**config.mk**
```make
export PLATFORM = ihp-sg13g2
export DESIGN_NAME = multicycle_ctrl_flat
export DESIGN_NICKNAME = d
export VERILOG_FILES = /design/src/rtl/multicycle_ctrl_if.sv /design/src/rtl/multicycle_ctrl.sv /design/src/flat_wrapper.sv
export SDC_FILE = /design/constraint.sdc
export NUM_CORES = 1
export LEC_CHECK = 0
export ABC_AREA = 0
export BUFFER_PORTS_ARGS = -buffer_cell sg13g2_buf_2
export CAP_MARGIN = 10
export CORE_MARGIN = 20
export CORE_UTILIZATION = 52
export DETAILED_ROUTE_END_ITERATION = 10
export PLACE_DENSITY = 0.81
export SYNTH_ARGS = -nofsm -noshare
export SYNTH_HDL_FRONTEND = slang
export SYNTH_SLANG_ARGS = --single-unit
```
**constraint.sdc**
```tcl
create_clock -name clk -period 1.7 [get_ports clk]
set_input_delay 0.17 -clock clk [delete_from_list [all_inputs] [get_ports clk]]
set_output_delay 0.17 -clock clk [all_outputs]
set_load 0.01 [all_outputs]
```
**src/rtl/multicycle_ctrl_if.sv**
```systemverilog
// Control/status bundle between the multicycle controller (master) and the
// datapath/memory side (slave).
interface multicycle_ctrl_if;
    logic       run;
    logic [3:0] op;
    logic       zero;
    logic       mem_ready;

    logic       mem_req;
    logic       mem_write;
    logic       i_or_d;
    logic       ir_write;
    logic       pc_write;
    logic       reg_write;
    logic [1:0] reg_dst;
    logic [1:0] mem_to_reg;
    logic       alu_src_a;
    logic [1:0] alu_src_b;
    logic [2:0] alu_ctrl;
    logic [1:0] pc_src;
    logic [3:0] state;
    logic       instr_done;
    logic       fault;

    modport master (
        input  run, op, zero, mem_ready,
        output mem_req, mem_write, i_or_d, ir_write, pc_write, reg_write,
               reg_dst, mem_to_reg, alu_src_a, alu_src_b, alu_ctrl, pc_src,
               state, instr_done, fault
    );

    modport slave (
        output run, op, zero, mem_ready,
        input  mem_req, mem_write, i_or_d, ir_write, pc_write, reg_write,
               reg_dst, mem_to_reg, alu_src_a, alu_src_b, alu_ctrl, pc_src,
               state, instr_done, fault
    );
endinterface

```
**src/rtl/multicycle_ctrl.sv**
```systemverilog
// Multicycle CPU controller: sequences fetch, decode, execute, memory and
// writeback per opcode, with a bounded wait on every memory access.
module multicycle_ctrl #(
    parameter int unsigned MEM_TIMEOUT = 15
) (
    input  logic              clk,
    input  logic              reset,
    multicycle_ctrl_if.master bus
);
    // state    | meaning
    // IDLE     | waiting for run
    // FETCH    | instruction read, IR/PC loaded on mem_ready
    // DECODE   | branch target precompute, dispatch on op
    // EXEC_R   | register-register ALU op
    // EXEC_I   | register-immediate ALU op
    // MEM_ADDR | effective address for LW/SW
    // MEM_RD   | data read
    // MEM_WR   | data write, retires on mem_ready
    // WB_ALU   | ALU result to register file, retire
    // WB_MEM   | load data to register file, retire
    // BRANCH   | compare, conditional PC load, retire
    // JUMP     | J/JR/JAL PC load, retire
    // FAULT    | memory timeout, held until reset
    typedef enum logic [3:0] {
        S_IDLE     = 4'd0,
        S_FETCH    = 4'd1,
        S_DECODE   = 4'd2,
        S_EXEC_R   = 4'd3,
        S_EXEC_I   = 4'd4,
        S_MEM_ADDR = 4'd5,
        S_MEM_RD   = 4'd6,
        S_MEM_WR   = 4'd7,
        S_WB_ALU   = 4'd8,
        S_WB_MEM   = 4'd9,
        S_BRANCH   = 4'd10,
        S_JUMP     = 4'd11,
        S_FAULT    = 4'd15
    } state_t;

    localparam logic [2:0] ALU_ADD = 3'd0;
    localparam logic [2:0] ALU_SUB = 3'd1;
    localparam logic [2:0] ALU_AND = 3'd2;
    localparam logic [2:0] ALU_OR  = 3'd3;
    localparam logic [2:0] ALU_SLL = 3'd4;
    localparam logic [2:0] ALU_SRL = 3'd5;
    localparam logic [2:0] ALU_SLT = 3'd6;

    localparam logic [3:0] OP_SUB  = 4'h1;
    localparam logic [3:0] OP_JR   = 4'h3;
    localparam logic [3:0] OP_AND  = 4'h4;
    localparam logic [3:0] OP_OR   = 4'h5;
    localparam logic [3:0] OP_SLL  = 4'h6;
    localparam logic [3:0] OP_SRL  = 4'h7;
    localparam logic [3:0] OP_SLT  = 4'h8;
    localparam logic [3:0] OP_ADDI = 4'hA;
    localparam logic [3:0] OP_SUBI = 4'hB;
    localparam logic [3:0] OP_LW   = 4'hC;
    localparam logic [3:0] OP_JAL  = 4'hF;

    state_t     state_q, state_d;
    logic [7:0] wait_q, wait_d;
    logic       wait_expired;
    logic       retire_next;

    logic       mem_req, mem_write, i_or_d, ir_write, pc_write, reg_write;
    logic [1:0] reg_dst, mem_to_reg, alu_src_b, pc_src;
    logic       alu_src_a, instr_done, fault;
    logic [2:0] alu_ctrl;

    // A miss on the last permitted wait cycle faults; a hit on it still completes.
    assign wait_expired = !bus.mem_ready && (wait_q == 8'(MEM_TIMEOUT - 1));

    always_ff @(posedge clk or posedge reset) begin
        if (reset) begin
            state_q <= S_IDLE;
            wait_q  <= '0;
        end else begin
            state_q <= state_d;
            wait_q  <= wait_d;
        end
    end

    always_comb begin
        state_d     = state_q;
        wait_d      = '0;
        retire_next = 1'b0;
        mem_req     = 1'b0;
        mem_write   = 1'b0;
        i_or_d      = 1'b0;
        ir_write    = 1'b0;
        pc_write    = 1'b0;
        reg_write   = 1'b0;
        reg_dst     = 2'b00;
        mem_to_reg  = 2'b00;
        alu_src_a   = 1'b0;
        alu_src_b   = 2'b00;
        alu_ctrl    = ALU_ADD;
        pc_src      = 2'b00;
        instr_done  = 1'b0;
        fault       = 1'b0;

        case (state_q)
            S_IDLE: begin
                if (bus.run) state_d = S_FETCH;
            end
            S_FETCH: begin
                mem_req   = 1'b1;
                alu_src_b = 2'b01;
                if (bus.mem_ready) begin
                    ir_write = 1'b1;
                    pc_write = 1'b1;
                    state_d  = S_DECODE;
                end else if (wait_expired) begin
                    state_d = S_FAULT;
                end
            end
            S_DECODE: begin
                alu_src_b = 2'b10;
                case (bus.op)
                    4'h9:             state_d = S_BRANCH;
                    4'hA, 4'hB:       state_d = S_EXEC_I;
                    4'hC, 4'hD:       state_d = S_MEM_ADDR;
                    4'h3, 4'hE, 4'hF: state_d = S_JUMP;
                    default:          state_d = S_EXEC_R;
                endcase
            end
            S_EXEC_R: begin
                alu_src_a = 1'b1;
                state_d   = S_WB_ALU;
                case (bus.op)
                    OP_SUB: alu_ctrl = ALU_SUB;
                    OP_AND: alu_ctrl = ALU_AND;
                    OP_OR:  alu_ctrl = ALU_OR;
                    OP_SLL: begin alu_ctrl = ALU_SLL; alu_src_b = 2'b11; end
                    OP_SRL: begin alu_ctrl = ALU_SRL; alu_src_b = 2'b11; end
                    OP_SLT: alu_ctrl = ALU_SLT;
                    default: alu_ctrl = ALU_ADD;
                endcase
            end
            S_EXEC_I: begin
                alu_src_a = 1'b1;
                alu_src_b = 2'b10;
                alu_ctrl  = (bus.op == OP_SUBI) ? ALU_SUB : ALU_ADD;
                state_d   = S_WB_ALU;
            end
            S_MEM_ADDR: begin
                alu_src_a = 1'b1;
                alu_src_b = 2'b10;
                state_d   = (bus.op == OP_LW) ? S_MEM_RD : S_MEM_WR;
            end
            S_MEM_RD: begin
                mem_req = 1'b1;
                i_or_d  = 1'b1;
                if (bus.mem_ready)   state_d = S_WB_MEM;
                else if (wait_expired) state_d = S_FAULT;
            end
            S_MEM_WR: begin
                mem_req   = 1'b1;
                mem_write = 1'b1;
                i_or_d    = 1'b1;
                if (bus.mem_ready) begin
                    instr_done  = 1'b1;
                    retire_next = 1'b1;
                end else if (wait_expired) begin
                    state_d = S_FAULT;
                end
            end
            S_WB_ALU: begin
                reg_write   = 1'b1;
                reg_dst     = (bus.op == OP_ADDI || bus.op == OP_SUBI) ? 2'b00 : 2'b01;
                instr_done  = 1'b1;
                retire_next = 1'b1;
            end
            S_WB_MEM: begin
                reg_write   = 1'b1;
                mem_to_reg  = 2'b01;
                instr_done  = 1'b1;
                retire_next = 1'b1;
            end
            S_BRANCH: begin
                alu_src_a   = 1'b1;
                alu_ctrl    = ALU_SUB;
                pc_write    = bus.zero;
                pc_src      = 2'b01;
                instr_done  = 1'b1;
                retire_next = 1'b1;
            end
            S_JUMP: begin
                pc_write    = 1'b1;
                pc_src      = (bus.op == OP_JR) ? 2'b11 : 2'b10;
                if (bus.op == OP_JAL) begin
                    reg_write  = 1'b1;
                    reg_dst    = 2'b10;
                    mem_to_reg = 2'b10;
                end
                instr_done  = 1'b1;
                retire_next = 1'b1;
            end
            S_FAULT: begin
                fault = 1'b1;
            end
            default: begin
                state_d = S_IDLE;
            end
        endcase

        if (retire_next) state_d = bus.run ? S_FETCH : S_IDLE;

        // Staying in a memory state only happens on a wait cycle.
        if (state_d == state_q &&
            (state_q == S_FETCH || state_q == S_MEM_RD || state_q == S_MEM_WR))
            wait_d = wait_q + 8'd1;
    end

    assign bus.mem_req    = mem_req;
    assign bus.mem_write  = mem_write;
    assign bus.i_or_d     = i_or_d;
    assign bus.ir_write   = ir_write;
    assign bus.pc_write   = pc_write;
    assign bus.reg_write  = reg_write;
    assign bus.reg_dst    = reg_dst;
    assign bus.mem_to_reg = mem_to_reg;
    assign bus.alu_src_a  = alu_src_a;
    assign bus.alu_src_b  = alu_src_b;
    assign bus.alu_ctrl   = alu_ctrl;
    assign bus.pc_src     = pc_src;
    assign bus.state      = state_q;
    assign bus.instr_done = instr_done;
    assign bus.fault      = fault;
endmodule

```
**src/flat_wrapper.sv**
```systemverilog
// flat-port wrapper written by rule: the top's interface ports become plain ports
module multicycle_ctrl_flat 
#(
    parameter int unsigned MEM_TIMEOUT = 15
)
  (clk, reset, bus_run, bus_op, bus_zero, bus_mem_ready, bus_mem_req, bus_mem_write, bus_i_or_d, bus_ir_write, bus_pc_write, bus_reg_write, bus_reg_dst, bus_mem_to_reg, bus_alu_src_a, bus_alu_src_b, bus_alu_ctrl, bus_pc_src, bus_state, bus_instr_done, bus_fault);
  multicycle_ctrl_if bus_i ();
  input  logic clk;
  input  logic reset;
  input wire logic [$bits(bus_i.run)-1:0] bus_run;
  input wire logic [$bits(bus_i.op)-1:0] bus_op;
  input wire logic [$bits(bus_i.zero)-1:0] bus_zero;
  input wire logic [$bits(bus_i.mem_ready)-1:0] bus_mem_ready;
  output wire logic [$bits(bus_i.mem_req)-1:0] bus_mem_req;
  output wire logic [$bits(bus_i.mem_write)-1:0] bus_mem_write;
  output wire logic [$bits(bus_i.i_or_d)-1:0] bus_i_or_d;
  output wire logic [$bits(bus_i.ir_write)-1:0] bus_ir_write;
  output wire logic [$bits(bus_i.pc_write)-1:0] bus_pc_write;
  output wire logic [$bits(bus_i.reg_write)-1:0] bus_reg_write;
  output wire logic [$bits(bus_i.reg_dst)-1:0] bus_reg_dst;
  output wire logic [$bits(bus_i.mem_to_reg)-1:0] bus_mem_to_reg;
  output wire logic [$bits(bus_i.alu_src_a)-1:0] bus_alu_src_a;
  output wire logic [$bits(bus_i.alu_src_b)-1:0] bus_alu_src_b;
  output wire logic [$bits(bus_i.alu_ctrl)-1:0] bus_alu_ctrl;
  output wire logic [$bits(bus_i.pc_src)-1:0] bus_pc_src;
  output wire logic [$bits(bus_i.state)-1:0] bus_state;
  output wire logic [$bits(bus_i.instr_done)-1:0] bus_instr_done;
  output wire logic [$bits(bus_i.fault)-1:0] bus_fault;
  assign bus_i.run = bus_run;
  assign bus_i.op = bus_op;
  assign bus_i.zero = bus_zero;
  assign bus_i.mem_ready = bus_mem_ready;
  assign bus_mem_req = bus_i.mem_req;
  assign bus_mem_write = bus_i.mem_write;
  assign bus_i_or_d = bus_i.i_or_d;
  assign bus_ir_write = bus_i.ir_write;
  assign bus_pc_write = bus_i.pc_write;
  assign bus_reg_write = bus_i.reg_write;
  assign bus_reg_dst = bus_i.reg_dst;
  assign bus_mem_to_reg = bus_i.mem_to_reg;
  assign bus_alu_src_a = bus_i.alu_src_a;
  assign bus_alu_src_b = bus_i.alu_src_b;
  assign bus_alu_ctrl = bus_i.alu_ctrl;
  assign bus_pc_src = bus_i.pc_src;
  assign bus_state = bus_i.state;
  assign bus_instr_done = bus_i.instr_done;
  assign bus_fault = bus_i.fault;
  multicycle_ctrl #(.MEM_TIMEOUT(MEM_TIMEOUT)) u_core (.clk(clk), .reset(reset), .bus(bus_i));
endmodule
```
==> results of run 1 <==
logic make-up (layout without fill, tap and decap cells):
family | count (synthesis) | after routing | share of synthesized area, %
AOI/OAI and AO/OA | 38 | 38 | 15.90
muxes | 1 | 1 | 0.7994
xor gates and xnor gates | 8 | 8 | 5.116
and+or+nand+nor | 94 | 94 | 39.65
DFF | 12 | 12 | 25.90
buffers and inverters | 24 | 65 | 12.63
final cells by class:
cell class	instances	area share, %
sequential	12	23.46
clock buffer	3	1.086
inverter	12	2.969
multi-input combinational	141	55.68
timing repair buffer	50	16.80
power by group:
group / switching [uW] / total (uW) / internal (uW)
clock network: 55.8 / 91.2 / 35.3
logic: 529 / 838 / 309
registers: 47.3 / 491 / 444
metal layers:
metal / vias to the layer above / GRT usage, % / wire (um)
Metal4: 0 / 0.3535 / 344
Metal1: 694 / - / -
Metal3: 74 / 10.43 / 2407
Metal2: 654 / 17.15 / 2567
Metal5: - / 0 / 0
cells in the final DEF (no fill, tap or decap), drive strengths merged:
master	count
xor2	4
or2	2
a21oi	13
a21o	1
buf	53
nor2	20
nor4	3
nand3b	1
and3	1
mux2	1
a22oi	4
or3	1
a221oi	1
nor2b	8
or4	1
nand2	19
and2	2
inv	12
xnor2	4
nand4	5
dfrbpq	12
and4	1
o21ai	19
nor3	14
nand3	8
nand2b	8
per-stage QoR:
stage,util [%],hold WS (ps)
after floorplan,-,277.5
after global placement,62.32,317.5
after detailed placement,62.32,322.4
after CTS,63.00,209.9
after global routing,63.00,210.2
final,63.00,221.9
worst min path at each step:
stage / end / slack (ps) / depth (start not counted)
finish: u_core.bus.state[0]$_DFF_PP0_ / 220 / 3
global placement: u_core.wait_q[0]$_DFF_PP0_ / 320 / 1
detailed placement: u_core.wait_q[0]$_DFF_PP0_ / 320 / 1
CTS: u_core.bus.state[0]$_DFF_PP0_ / 210 / 3
floorplan: u_core.bus.state[0]$_DFF_PP0_ / 280 / 2
global route: u_core.bus.state[0]$_DFF_PP0_ / 210 / 3
flip-flops by register name, indices dropped and copies added, names as in the netlist:
name              count
u_core.bus.state      4
u_core.wait_q         8
worst max-delay path, delay by kind of cell, from the launching register on:
kind,cells,cell delay [ps]
flops,1,270
simple gates,3,370
buf+inv,3,550
compound gates,2,150
cell usage after synthesis, drive strengths merged:
master	count
dfrbpq	12
nor3	14
nor4	3
inv	12
xnor2	4
or4	1
o21ai	19
or2	2
mux2	1
and2	2
a22oi	4
nand2b	8
nand3b	1
buf	12
a221oi	1
a21o	1
nand2	19
nor2b	8
nand4	5
nand3	8
a21oi	13
nor2	20
and3	1
and4	1
xor2	4
or3	1
==> impl_metrics.tcl, run 1 <==
set metrics [dict create \
    critPathLaunchType "flip-flop" \
    layout.nets 229 \
    placed_cell_area_um2 2478 \
    synth_top_cell_area_share_pct 25.90 \
    multiInputGateArea_um2 1395 \
    first_pass_iters 4 \
    crit_fanout 8 \
    finalHoldViolations 0 \
    cts_hold_buffers 0 \
    numCtsBuffers 3 \
    initial_utilization_pct 57.07 \
    crit_path_max_incr_delay_ps 270 \
    setup-tns-final_ps 0 \
    syn_area_um2 2270 \
    drt_wl_total_um 5319 \
    coreArea_um2 3977 \
    fillCellCount 234 \
    maxSlewViolCount 0 \
    grt_pass1_wl_um 8517 \
    gp_congestion 0.5201 \
    drt-vias-per-instance 6.523 \
    final_layout_size_suffix_gt1_share_pct 24.31 \
    yosysWarnings 1 \
    die_y_um 106.1 \
    port_buffers 32 \
    final_area_um2 2506 \
    cts_resized 0 \
    p_per_area_nw_per_um2 566.9 \
    leakage_uw 0.1016 \
    gr-usage-all-layers_pct 6.754 \
    wire_per_inst_um 24.40 \
    criticalPathCategory "reg2reg" \
    clockBufferDepth 2 \
    cts_setup_buffers 0 \
    relSlewSlack_pct 90.30 \
    antenna_cells 0 \
    critPathSlowestCell "dfrbpq_1" \
    grt_start_max_net_pins 9 \
    cp.required_ps 1740 \
    worst_pin_slew_ps 243.1 \
    antenna_found_initial 0 \
    synth.area.top_cells "dfrbpq_1 26%, o21ai_1 7.6%, nor2_1 6.4%" \
    clock_skew_ps 5.526 \
    fanout_violations 0 \
    placed_cells 215 \
    r2r_end "u_core.wait_q[2]$_DFF_PP0_" \
    taps 0 \
    timing.rr.start "u_core.bus.state[0]$_DFF_PP0_" \
    crit_path_end_kind "flip-flop" \
    path_clk_slew_ps 70 \
    drc 0 \
    cts.htree.levels 1 \
    syn_area_per_cell_um2 12.82 \
    hp-start "bus_run" \
    max_cap_viol_count 0 \
    drt_iter0_markers 194 \
    fin_ws_ps 227.8 \
    gr-total-overflow 0 \
    area_growth_pct 10.39 \
    hp-class "in2reg" \
    rsz0062_at_grt "false" \
    ys_ff_latch 12 \
    synth_top_cell_by_area "dfrbpq_1" \
    period_share_pct 86.60 \
    vias 1422 \
    ys_seq_area_share_pct 25.90 \
    io-pin-count 33 \
    clock_sinks 12 \
    critPathCapture "u_core.wait_q[2]$_DFF_PP0_" \
    row_count 16 \
    ant_nets 0 \
    r2r_slack_ps 230 \
    cts-root-buf "buf_2" \
    r2r.worst_path.cells 8 \
    dp_hpwl_um 4389 \
    seqCellArea_um2 587.9 \
    die_area_um2 11250 \
    finalCriticalPeriod_ps 1472 \
    ir_drop_mv 5.574 \
    clock_latency_ps 170 \
    ys_types 36 \
    syn_inst 177 \
    final_cells 218 \
    status "completed" \
    cts_tree "built" \
    fmax_mhz 679.2 \
    dp_slack_ps 266.8 \
    chipWidth_um 106.1 \
    setup_viol 0 \
    grt_pass1_vias 1379 \
    crit_arrival_ps 1520 \
    synth.net_count 186 \
    crit_start "u_core.bus.state[0]$_DFF_PP0_" \
    finalPower_uw 1420 \
    path_cells "buf_1, inv_2, nor3_1, o21ai_1, o21ai_1, nand4_1, buf_1, nor3_2" \
]
(Power assumes the default switching activity.)
==> run 2, diff against run 1 <==
- CTS_BUF_LIST: unset -> sg13g2_buf_4 sg13g2_buf_8
==> impl_metrics.tcl, run 2 (same netlist as run 1, synthesis figures left out) <==
set metrics [dict create \
    pwr-share-clk_pct 8.5 \
    leakage_uw 0.1008 \
    clock_skew_ps 1.339 \
    row_count 16 \
    net-switching-power_uw 637.0 \
    cpMostUsedCell "buf_1" \
    crit_arrival_ps 1510 \
    area_growth_pct 11.11 \
    antenna_cells 0 \
    rsz0062_at_grt "false" \
    chipWidth_um 106.1 \
    cts-root-buf "buf_4" \
    cts_setup_buffers 0 \
    port_buffers 32 \
    p_seq_share_pct 33.9 \
    first_pass_iters 4 \
    wl_metal2_um 2584 \
    drt_wl_total_um 5349 \
    grt_start_max_net_pins 9 \
    status "completed" \
    vias 1454 \
    drc 0 \
    drt_iter0_markers 194 \
    cts.htree.levels 1 \
    clock_latency_ps 170 \
    fillCellCount 234 \
    power.share.combinational_pct 57.6 \
    crit_path_end_kind "flip-flop" \
    setup_viol 0 \
    taps 0 \
    numCtsBuffers 3 \
    antenna_found_initial 0 \
    hp-class "in2reg" \
    p_per_area_nw_per_um2 577.9 \
    top_layer "Metal5" \
    period_share_pct 85.96 \
    final_common_cell "buf_2" \
    cts_tree "built" \
    crit_fanout 8 \
    finalHoldViolations 0 \
    maxSlewViolCount 0 \
    dr_wl_metal4_um 334 \
    ir_drop_mv 4.545 \
    internal_power_uw 820.5 \
    dp_slack_ps 266.8 \
    drt-vias-per-instance 6.670 \
    ant_nets 0 \
    critPathTopFamily "simple AND/OR/NAND/NOR gates" \
    path_cells "buf_1, nand2b_2, o21ai_1, a21oi_1, nand3b_1, nand4_1, buf_1, nor3_2" \
    setup-tns-final_ps 0 \
    relSlewSlack_pct 90.28 \
    worst_pin_slew_ps 243.7 \
    max_cap_viol_count 0 \
    cp.required_ps 1750 \
    coreArea_um2 3977 \
    most-common-layout-cells "32 x buf_2, 20 x nor2_1, 19 x nand2_1, 19 x o21ai_1, 18 x buf_1" \
    finalCriticalPeriod_ps 1461 \
    critPathLaunchType "flip-flop" \
    final_layout_size_suffix_gt1_share_pct 24.31 \
    crit_buf_inv 2 \
    wire_per_inst_um 24.54 \
    cts_hold_buffers 0 \
    fanout_violations 0 \
    gp_congestion 0.5201 \
    regMostFlops "u_core.wait_q" \
    path_clk_slew_ps 40 \
    sw_frac_of_total_pct 43.70 \
    die_y_um 106.1 \
    gr-total-overflow 0 \
    criticalPathCategory "reg2reg" \
    io-pin-count 33 \
    crit_path_max_incr_delay_ps 290 \
    dp_hpwl_um 4389 \
    layout.nets 229 \
    metal3_wirelength_um 2421 \
    fmax_mhz 684.3 \
    die_area_um2 11250 \
    cts_resized 0 \
    gr-usage-all-layers_pct 6.735 \
    fin_ws_ps 238.7 \
    largest_register_ffs 8 \
    grt_pass1_wl_um 8517 \
    initial_utilization_pct 57.07 \
    clock_sinks 12 \
    clockBufferDepth 2 \
    grt_pass1_vias 1381 \
    critPathSlowestCell "dfrbpq_1" \
]
[run 2: cell types whose count changed in the layout (fill, tap and decap cells not counted)]
cell   delta
buf_2     -3
buf_4     +3
[run 2: power by group through the flow]
stage          clock network (uW)  registers (uW)  logic [uW]
2_1_floorplan                   0             484         614
3_3_place_gp                    0             497         810
3_5_place_dp                    0             497         821
4_1_cts                       125             492         828
5_1_grt                       135             499         920
6_report                      124             494         840
[run 2: area by class of cell]
class | count | area [um^2] | area share [%]
inverters | 12 | 74.39 | 2.950
repair buffers | 50 | 420.9 | 16.69
multi-input cells | 141 | 1395 | 55.32
flip-flops and latches | 12 | 587.9 | 23.31
clock buffers | 3 | 43.55 | 1.727
[run 2: worst paths after layout]
path	slack, ps	end	from	cells past startpoint
hold reg to reg	330	u_core.wait_q[0]$_DFF_PP0_	u_core.wait_q[0]$_DFF_PP0_	1
min in group asynchronous	280	u_core.wait_q[0]$_DFF_PP0_	reset	2
setup reg to reg	240	u_core.wait_q[2]$_DFF_PP0_	u_core.bus.state[2]$_DFF_PP0_	8
setup / recovery	240	u_core.wait_q[2]$_DFF_PP0_	u_core.bus.state[2]$_DFF_PP0_	8
hold / removal	230	u_core.bus.state[0]$_DFF_PP0_	bus_run	3
max in group asynchronous	1110	u_core.wait_q[6]$_DFF_PP0_	reset	3
[run 2: stage by stage]
stage	cells	total power, uW	hold slack [ps]	area [um^2]	util (%)
finish	218	1458	226.6	2522	63.41
global route	218	1554	221.6	2522	63.41
CTS	218	1445	216.3	2522	63.41
detailed placement	215	1319	322.4	2478	62.32
global placement	215	1306	317.5	2478	62.32
floorplan	177	1098	277.5	2270	-
[run 2: worst min-delay path, cell delays in order]
cell and delay [ps]:
buf_2 80, inv_1 40, a22oi_1 70
[run 2: per-layer routing]
metal	GRT usage (%)	up-vias
Metal1	-	696
Metal2	16.88	678
Metal3	10.57	78
Metal4	0.3535	2
Metal5	0	-
